<file path="config.mk">
export PLATFORM = asap7
export DESIGN_NAME = regfile_sb
export DESIGN_NICKNAME = d
export VERILOG_FILES = /design/src/rtl/regfile_pkg.sv /design/src/rtl/regfile_scoreboard.sv /design/src/rtl/regfile_sb.sv
export SDC_FILE = /design/constraint.sdc
export NUM_CORES = 2
export LEC_CHECK = 0
export ABC_CLOCK_PERIOD_IN_PS = 290
export BUFFER_PORTS_ARGS = -buffer_cell BUFx2_ASAP7_75t_R
export CORE_MARGIN = 1
export CORE_UTILIZATION = 58
export CORNER = TC
export DETAILED_ROUTE_END_ITERATION = 7
export PLACE_DENSITY = 0.77
export SYNTH_ARGS = -nofsm -noshare
export SYNTH_HDL_FRONTEND = slang
export SYNTH_SLANG_ARGS = --single-unit
</file>
<file path="constraint.sdc">
# times in ps, capacitances in fF
create_clock -name i_clk -period 290 [get_ports i_clk]
set_input_delay 0 -clock i_clk [delete_from_list [all_inputs] [get_ports i_clk]]
set_output_delay 0 -clock i_clk [all_outputs]
set_load 2 [all_outputs]
</file>
<file path="src/rtl/regfile_pkg.sv">
// regfile_pkg: shared defaults and the register-0 suppression predicate
// for the regfile_sb core and its scoreboard.
package regfile_pkg;

    localparam int unsigned DEF_XLEN = 32;
    localparam int unsigned DEF_NREG = 32;
    localparam int unsigned DEF_NRD  = 2;

    // True when an access to this address must be ignored because register 0
    // is hardwired to zero.
    function automatic logic is_zero_suppressed(input logic zero_reg, input logic addr_is_zero);
        return zero_reg & addr_is_zero;
    endfunction

endpackage

</file>
<file path="src/rtl/regfile_scoreboard.sv">
// regfile_scoreboard: pending-write bit per register with set/clear/flush
// priority, plus a per-read-port lookup of the bit after this cycle's
// write-clear and flush (this cycle's set deliberately excluded).
//
// Ports:
//   i_clk, i_rst      clock, synchronous active-low reset
//   i_clr, i_clr_addr qualified register write clears its bit
//   i_set, i_set_addr reserve a destination (mark busy)
//   i_flush           clear every bit, overrides set
//   i_rd_addr         NRD packed read addresses
//   o_rd_busy_c       combinational busy-after-clear per read port
//   o_busy_vec        registered scoreboard state
module regfile_scoreboard
    import regfile_pkg::*;
#(
    parameter int unsigned NREG     = DEF_NREG,
    parameter int unsigned NRD      = DEF_NRD,
    parameter bit          ZERO_REG = 1'b1,
    parameter int unsigned AW       = $clog2(NREG)
) (
    input  logic              i_clk,
    input  logic              i_rst,
    input  logic              i_clr,
    input  logic [AW-1:0]     i_clr_addr,
    input  logic              i_set,
    input  logic [AW-1:0]     i_set_addr,
    input  logic              i_flush,
    input  logic [NRD*AW-1:0] i_rd_addr,
    output logic [NRD-1:0]    o_rd_busy_c,
    output logic [NREG-1:0]   o_busy_vec
);

    logic [NREG-1:0] sb_q;
    logic [NREG-1:0] sb_d;
    logic [NREG-1:0] clr_mask;
    logic [NREG-1:0] set_mask;
    logic [NREG-1:0] sb_kept;

    // Next-state: clear then set (set wins on collision), flush beats both.
    always_comb begin
        clr_mask    = '0;
        set_mask    = '0;
        o_rd_busy_c = '0;
        if (i_clr) begin
            clr_mask[i_clr_addr] = 1'b1;
        end
        if (i_set && !is_zero_suppressed(ZERO_REG, i_set_addr == '0)) begin
            set_mask[i_set_addr] = 1'b1;
        end
        sb_kept = i_flush ? '0 : (sb_q & ~clr_mask);
        sb_d    = i_flush ? '0 : (sb_kept | set_mask);
        // Readers see the state without this cycle's set, so an instruction
        // reserving its own source does not block on itself.
        for (int unsigned p = 0; p < NRD; p++) begin
            o_rd_busy_c[p] = sb_kept[i_rd_addr[p*AW +: AW]];
        end
    end

    always_ff @(posedge i_clk) begin
        if (!i_rst) begin
            sb_q <= '0;
        end else begin
            sb_q <= sb_d;
        end
    end

    assign o_busy_vec = sb_q;

endmodule

</file>
<file path="src/rtl/regfile_sb.sv">
// regfile_sb: NREG x XLEN register file with NRD registered read ports,
// same-edge write-through bypass and an integrated pending-write scoreboard.
//
// Ports:
//   i_clk, i_rst        clock, synchronous active-low reset
//   i_rd_en, i_rd_addr  per-port read enable / packed addresses
//   o_rd_data           packed registered read data (port p at [p*XLEN +: XLEN])
//   o_rd_busy           registered per-port pending-write flag
//   i_we, i_wa, i_wd    register write
//   i_sb_set, i_sb_addr reserve a destination in the scoreboard
//   i_flush             clear the whole scoreboard
//   o_busy_vec          registered scoreboard state
module regfile_sb
    import regfile_pkg::*;
#(
    parameter int unsigned XLEN     = DEF_XLEN,
    parameter int unsigned NREG     = DEF_NREG,
    parameter int unsigned NRD      = DEF_NRD,
    parameter bit          ZERO_REG = 1'b1,
    // Derived from NREG; do not override.
    parameter int unsigned AW       = $clog2(NREG)
) (
    input  logic                i_clk,
    input  logic                i_rst,
    input  logic [NRD-1:0]      i_rd_en,
    input  logic [NRD*AW-1:0]   i_rd_addr,
    output logic [NRD*XLEN-1:0] o_rd_data,
    output logic [NRD-1:0]      o_rd_busy,
    input  logic                i_we,
    input  logic [AW-1:0]       i_wa,
    input  logic [XLEN-1:0]     i_wd,
    input  logic                i_sb_set,
    input  logic [AW-1:0]       i_sb_addr,
    input  logic                i_flush,
    output logic [NREG-1:0]     o_busy_vec
);

    logic [XLEN-1:0] regs_q [NREG];
    logic            we_ok_c;
    logic [NRD-1:0]  rd_busy_c;

    // A write to register 0 is dropped entirely when it is hardwired.
    assign we_ok_c = i_we & ~is_zero_suppressed(ZERO_REG, i_wa == '0);

    // Data array.
    always_ff @(posedge i_clk) begin
        if (!i_rst) begin
            for (int unsigned i = 0; i < NREG; i++) begin
                regs_q[i] <= '0;
            end
        end else if (we_ok_c) begin
            regs_q[i_wa] <= i_wd;
        end
    end

    regfile_scoreboard #(
        .NREG     (NREG),
        .NRD      (NRD),
        .ZERO_REG (ZERO_REG),
        .AW       (AW)
    ) u_sb (
        .i_clk       (i_clk),
        .i_rst       (i_rst),
        .i_clr       (we_ok_c),
        .i_clr_addr  (i_wa),
        .i_set       (i_sb_set),
        .i_set_addr  (i_sb_addr),
        .i_flush     (i_flush),
        .i_rd_addr   (i_rd_addr),
        .o_rd_busy_c (rd_busy_c),
        .o_busy_vec  (o_busy_vec)
    );

    for (genvar p = 0; p < NRD; p++) begin : g_rd
        logic [AW-1:0]   addr_c;
        logic [XLEN-1:0] data_d;
        logic [XLEN-1:0] data_q;
        logic            busy_q;

        assign addr_c = i_rd_addr[p*AW +: AW];

        // Read mux: zero register, then same-edge bypass, then array.
        always_comb begin
            data_d = regs_q[addr_c];
            if (is_zero_suppressed(ZERO_REG, addr_c == '0)) begin
                data_d = '0;
            end else if (we_ok_c && (i_wa == addr_c)) begin
                data_d = i_wd;
            end
        end

        // Output registers hold while the port is idle.
        always_ff @(posedge i_clk) begin
            if (!i_rst) begin
                data_q <= '0;
                busy_q <= 1'b0;
            end else if (i_rd_en[p]) begin
                data_q <= data_d;
                busy_q <= rd_busy_c[p];
            end
        end

        assign o_rd_data[p*XLEN +: XLEN] = data_q;
        assign o_rd_busy[p]              = busy_q;
    end

endmodule

</file>
Word level (Yosys, flattened, before mapping):

Memory sizes are Yosys's and may differ from the RTL's.
Cells that the tools add are included.

* register bits after elaboration: 98
* memory bits (writable): 1024
* memories kept: 1
* bits in read-only memories: 0
* latch bits: 0
* input port bits: 59
* logic and storage cells: 54

* add/sub/neg operators: 0
* multipliers: 0
* mux-type cells: 22
* bitwise gates (word level): 6
* divide/modulo/power cells: 0
* reduce and logical (&&, ||, !) cells: 12
* magnitude comparators: 6
* shift-type cells: 0
* equality and inequality tests: 2

Memories
* regs_q: depth 32, bits a word 32, rd ports 2, clocked after memory_dff 0, wr ports 32, RTL line regfile_sb.sv:38 `logic [XLEN-1:0] regs_q [NREG];`

Operators with widths (number)
* 32-bit two-way mux: 8
* 32-bit AND: 1
* 32-bit inverter: 1
* 32-bit bitwise OR: 1
* 32-bit OR reduction: 1
* 5-bit by 6-bit < comparator with 1-bit output, second input constant: 4
* 5-bit logical NOT: 4
* 1-bit binary-select mux with 5-bit select: 2
* 1-bit demux with 5-bit select: 2
* 5-bit equality test: 2
* 5-bit by 1-bit >= comparator with 1-bit output, second input constant: 2
* 1-bit two-way mux: 9
* 1-bit logical AND: 5
* 5-bit two-way mux: 1
* 1-bit inverter: 2
* 2-bit OR reduction: 1
* 1-bit AND: 1
* 1-bit logical NOT: 1

Logic depth before layout (Yosys ltp):

* depth in word-level cells: 10
* gate-level depth with buffers: 11

By module:

A second synthesis with hierarchy kept.

* cells, all modules: 8351
* area total of the unflattened synthesis: 940.046 um^2

By module, submodules not included
* regfile_sb: cells an instance 7994, instances 1, area each 900.577 um^2
* regfile_scoreboard: cells an instance 357, instances 1, area each 39.468 um^2

Worst setup path before layout:

OpenSTA, ideal clock, no wires.

* path type: register to register
* from: memory regs_q[27][31] (netlist name)
* to: register g_rd[0].data_q[31]
* setup time: 5.7 ps
* required time: 284.3 ps
* path slack: 26.4 ps
* stages on the path, launching flop included: 8
* arrival time: 257.9 ps
* buffers on the path: 0
* cells stage by stage: DFFHQNx1 -> NAND2x1 -> OA211x2 -> AO221x1 -> OA221x2 -> OR3x1 -> OA211x2 -> OA21x2

RTL lines
* from (decl): RTL line regfile_sb.sv:38
* to (signal assigned): RTL line regfile_sb.sv:98 `data_q <= data_d;`
* to (decl): RTL line regfile_sb.sv:77 `logic [XLEN-1:0] data_q;`

==> run metrics <==
status=finished, violations left; violated checks=max-slew violations; Synth Register Bits=1090; Post-Route WL=roughly 32 mm; fill count=7751; worst r2r src=regs_q[31][30]; DRC viols=0; yosys warns=1; stages on the worst setup path=7; Setup violations, final=0; Clock Skew=roughly 13 ps; worst-path cell chain=NAND2x1 > OA211x2 > OR3x1 > OA211x2 > OR3x1 > OA211x2 > OA21x2; Setup CP Type=flip-flop to flip-flop; Iter 0 DRT Violations=3345; share of cells above drive strength 1=between 30% and 40%; via/cell ratio=10.1; Area Growth Syn to Fin=7.57%; CTS tree=built; setup_tns=0 ps; Max Fanout on Critical Path=3; post-synthesis xor/xnor area fraction=0.178%; worst flop-to-flop path endpoint=g_rd[0].data_q[30]; count of different cell masters after synthesis=between 40 and 50; GRT Util Overall=between 20% and 30%; H-tree Lvls=2; IO Pins=between 150 and 200; clk root buf=BUFx8; Initial Utilization=58.5%; placed cell area=about 930 sq um; crit path buf inv count=0; Synth top cells by count=DFFHQNx1, INVx1, OA211x2; DR pass1 iterations=5; Async SR Flop Fraction=0%; placement row count=about 150; Adder-Cell Fraction of Synth Area=0%; CP max stage delay=66 ps; area leader, netlist=DFFHQNx1; Hold Crit Start=i_wd[24]; Worst Hold Slack=3.04 ps; fin nets=7767; CP top delay family=compound AO/OA/AOI/OAI gates; post-synthesis simple-gate area fraction=about a fifth; Worst setup SP type=flip-flop; Worst Tran Pin Value=roughly 330 ps; Die Height=around 41 um; CP max-delay cell=DFFHQNx1; leakage power=a little over 900 nW; RSZ-0062 raised after global routing=no; total congestion overflow=0; Mapped Cells=between 7000 and 8000; Mapped Nets=approximately 7600; die width=41.5 um; top-count cell post-synth=DFFHQNx1; Routed wire per std cell=about 4 um; Crit. End Element=flip-flop; Worst-path clk slew=27 ps; die area=1720 sq um; placer congestion estimate=0.658; hpwl dp=about 20 mm; number of global-route vias before repair=around 68000; Crit path top cell by count=OA211x2; Post-Syn Area=903 sq um; Core Area=approximately 1500 sq um; min Tclk post-route=287 ps; crit share post-route=between 90% and 100%; required time of the critical path=between 400 and 500 ps; predominant post-synthesis flop cell=DFFHQNx1; number of max-cap violations=0; average size of a mapped cell=between 0.1 and 0.15 sq um; reg2reg setup slack=about 3.1 ps; CTS Buf Count=a little under 60; CTS sink count=1090; largest family of logic cells by synthesized area=compound AO/OA/AOI/OAI gates; insertion delay to the later sink of the worst-skew pair=about 120 ps; Peak supply drop=8.22 mV; Routed Antenna Nets=0; Worst R2R Path Depth=7; Ant. Diodes=0; crit path DAT=398 ps; worst hold endpoint=regs_q[18][24]; Hold Vio Cnt, Final=0; Max Root-Sink Buffers=3; synth top area cells=DFFHQNx1, OA211x2, NAND2x1, AO32x1, BUFx2; IO Port Bufs=between 150 and 200; Post-CTS Resized=0; post-synthesis compound-gate area fraction=about a third; first-pass GRT wire length=~44 mm; Via Count=a little over 80000; design area=~970 sq um; hold depth=5; Fmax=3.49 GHz; Cell Pwr Density=about 10000 nW/um^2; Yosys top cell area share=35.2%; largest net degree at the start of global routing=between 100 and 150; Rel. slew slack=-3.91%; Min-Delay Path Class=input pin to flip-flop; Slew Limit Fails=29; Seq/Total Area, Yosys=between 30% and 40%
## layout by cell type (no fill, tap or decap), types with 4 or more instances in the layout
cell / Yosys / routed
BUFx4f: 9 / 12
INVx1: 1047 / 1041
OR4x1: 8 / 8
OA221x2: 20 / 20
XNOR2x2: 10 / 10
BUFx3: 71 / 298
OA211x2: 1029 / 1029
DFFHQNx1: 1090 / 1090
AO221x1: 162 / 162
AO32x1: 584 / 584
BUFx6f: 27 / 277
AND5x1: 7 / 7
INVx3: 0 / 6
BUFx10: 0 / 31
OA22x2: 34 / 34
AND3x1: 350 / 350
OA21x2: 120 / 120
AO222x2: 30 / 30
AO22x1: 97 / 97
BUFx8: 0 / 8
NAND2x1: 854 / 854
OR3x1: 423 / 423
AND2x2: 60 / 60
AND4x1: 22 / 22
AOI21x1: 8 / 8
BUFx24: 0 / 5
NOR2x1: 165 / 165
BUFx2: 763 / 395
BUFx16f: 0 / 56
AOI211x1: 7 / 7
INVx4: 1 / 4
OR2x2: 42 / 42
OA31x2: 7 / 7
AO21x1: 461 / 461
## worst register-to-register path, stage by stage, from the launching register on
cell	delay, ps
DFFHQNx1	66
NAND2x1	13
OA211x2	36
OR3x1	31
OA211x2	39
OR3x1	34
OA211x2	39
OA21x2	24
## kinds of logic (layout without fill, tap and decap cells)
family                    after synthesis  in the layout
buffers and inverters                1924           2143
and+or+nand+nor                      1941           1941
xor gates and xnor gates               10             10
DFF                                  1090           1090
AOI/OAI and AO/OA                    2574           2574
## stage by stage
stage               instances  setup WS, ps  total power [mW]  util (%)
CTS                      8121          7.39              9.59      62.9
global placement         7777         -32.1              6.24      60.1
floorplan                7539          26.4              5.88         -
finish                   8121          3.11              9.68      62.9
detailed placement       7777         -34.3              6.25      60.1
global route             8121          1.67              9.77      62.9
## metal layers
layer  vias up  GRT usage, %  share of wire (%)  wire length, um
M4        1562          10.3                 23             7320
M3       10600          41.6                 46            14500
M2       42500          45.9                 26             8220
M5         202          5.15                4.4             1400
M6          21         0.429               0.65              207
M7           -         0.342               0.20               62
M1       27300             -                  -                -
## state kept, by name, summed over array words and instances (netlist names)
| signal | count |
|---|---|
| g_rd.busy_q | 2 |
| g_rd.data_q | 64 |
| regs_q | 992 |
| u_sb.o_busy_vec | 32 |
## worst max path at each step
| stage | from | endpoint | slack, ps |
|---|---|---|---|
| 2_1_floorplan | regs_q[27][31] | g_rd[0].data_q[31] | 26 |
| 3_3_place_gp | i_rd_addr[0] | g_rd[0].data_q[10] | -32 |
| 3_5_place_dp | i_rd_addr[0] | g_rd[0].data_q[10] | -34 |
| 4_1_cts | regs_q[31][30] | g_rd[0].data_q[30] | 7 |
| 5_1_grt | regs_q[29][30] | g_rd[0].data_q[30] | 2 |
| 6_report | regs_q[31][30] | g_rd[0].data_q[30] | 3 |
## report_power, final
| group | internal, mW | switching (mW) | leakage [nW] | total (mW) |
|---|---|---|---|---|
| combinational | 0.702 | 0.919 | 641 | 1.62 |
| clock | 1.84 | 1.65 | 40.1 | 3.49 |
| sequential | 4.53 | 0.0399 | 239 | 4.57 |
| total | 7.07 | 2.61 | 920 | 9.68 |
## timing repair
action,4_1_cts,5_1_grt
setup buffers,0,0
endpoints found under the setup margin,0,0
hold buffers,233,0
hold endpoints to repair,1090,0
## cell type report
class | instances | area, sq um | area share [%]
Inverter | 1049 | 46.1 | 4.75
Multi-Input combinational cell | 4525 | 471 | 48.5
Tap cell | 363 | 10.6 | 1.09
Timing Repair Buffer | 983 | 99.4 | 10.2
Sequential cell | 1090 | 318 | 32.7
Clock buffer | 103 | 25.6 | 2.63
Clock inverter | 8 | 0.729 | 0.0751
Note: power is estimated with default switching activity, not from simulation.
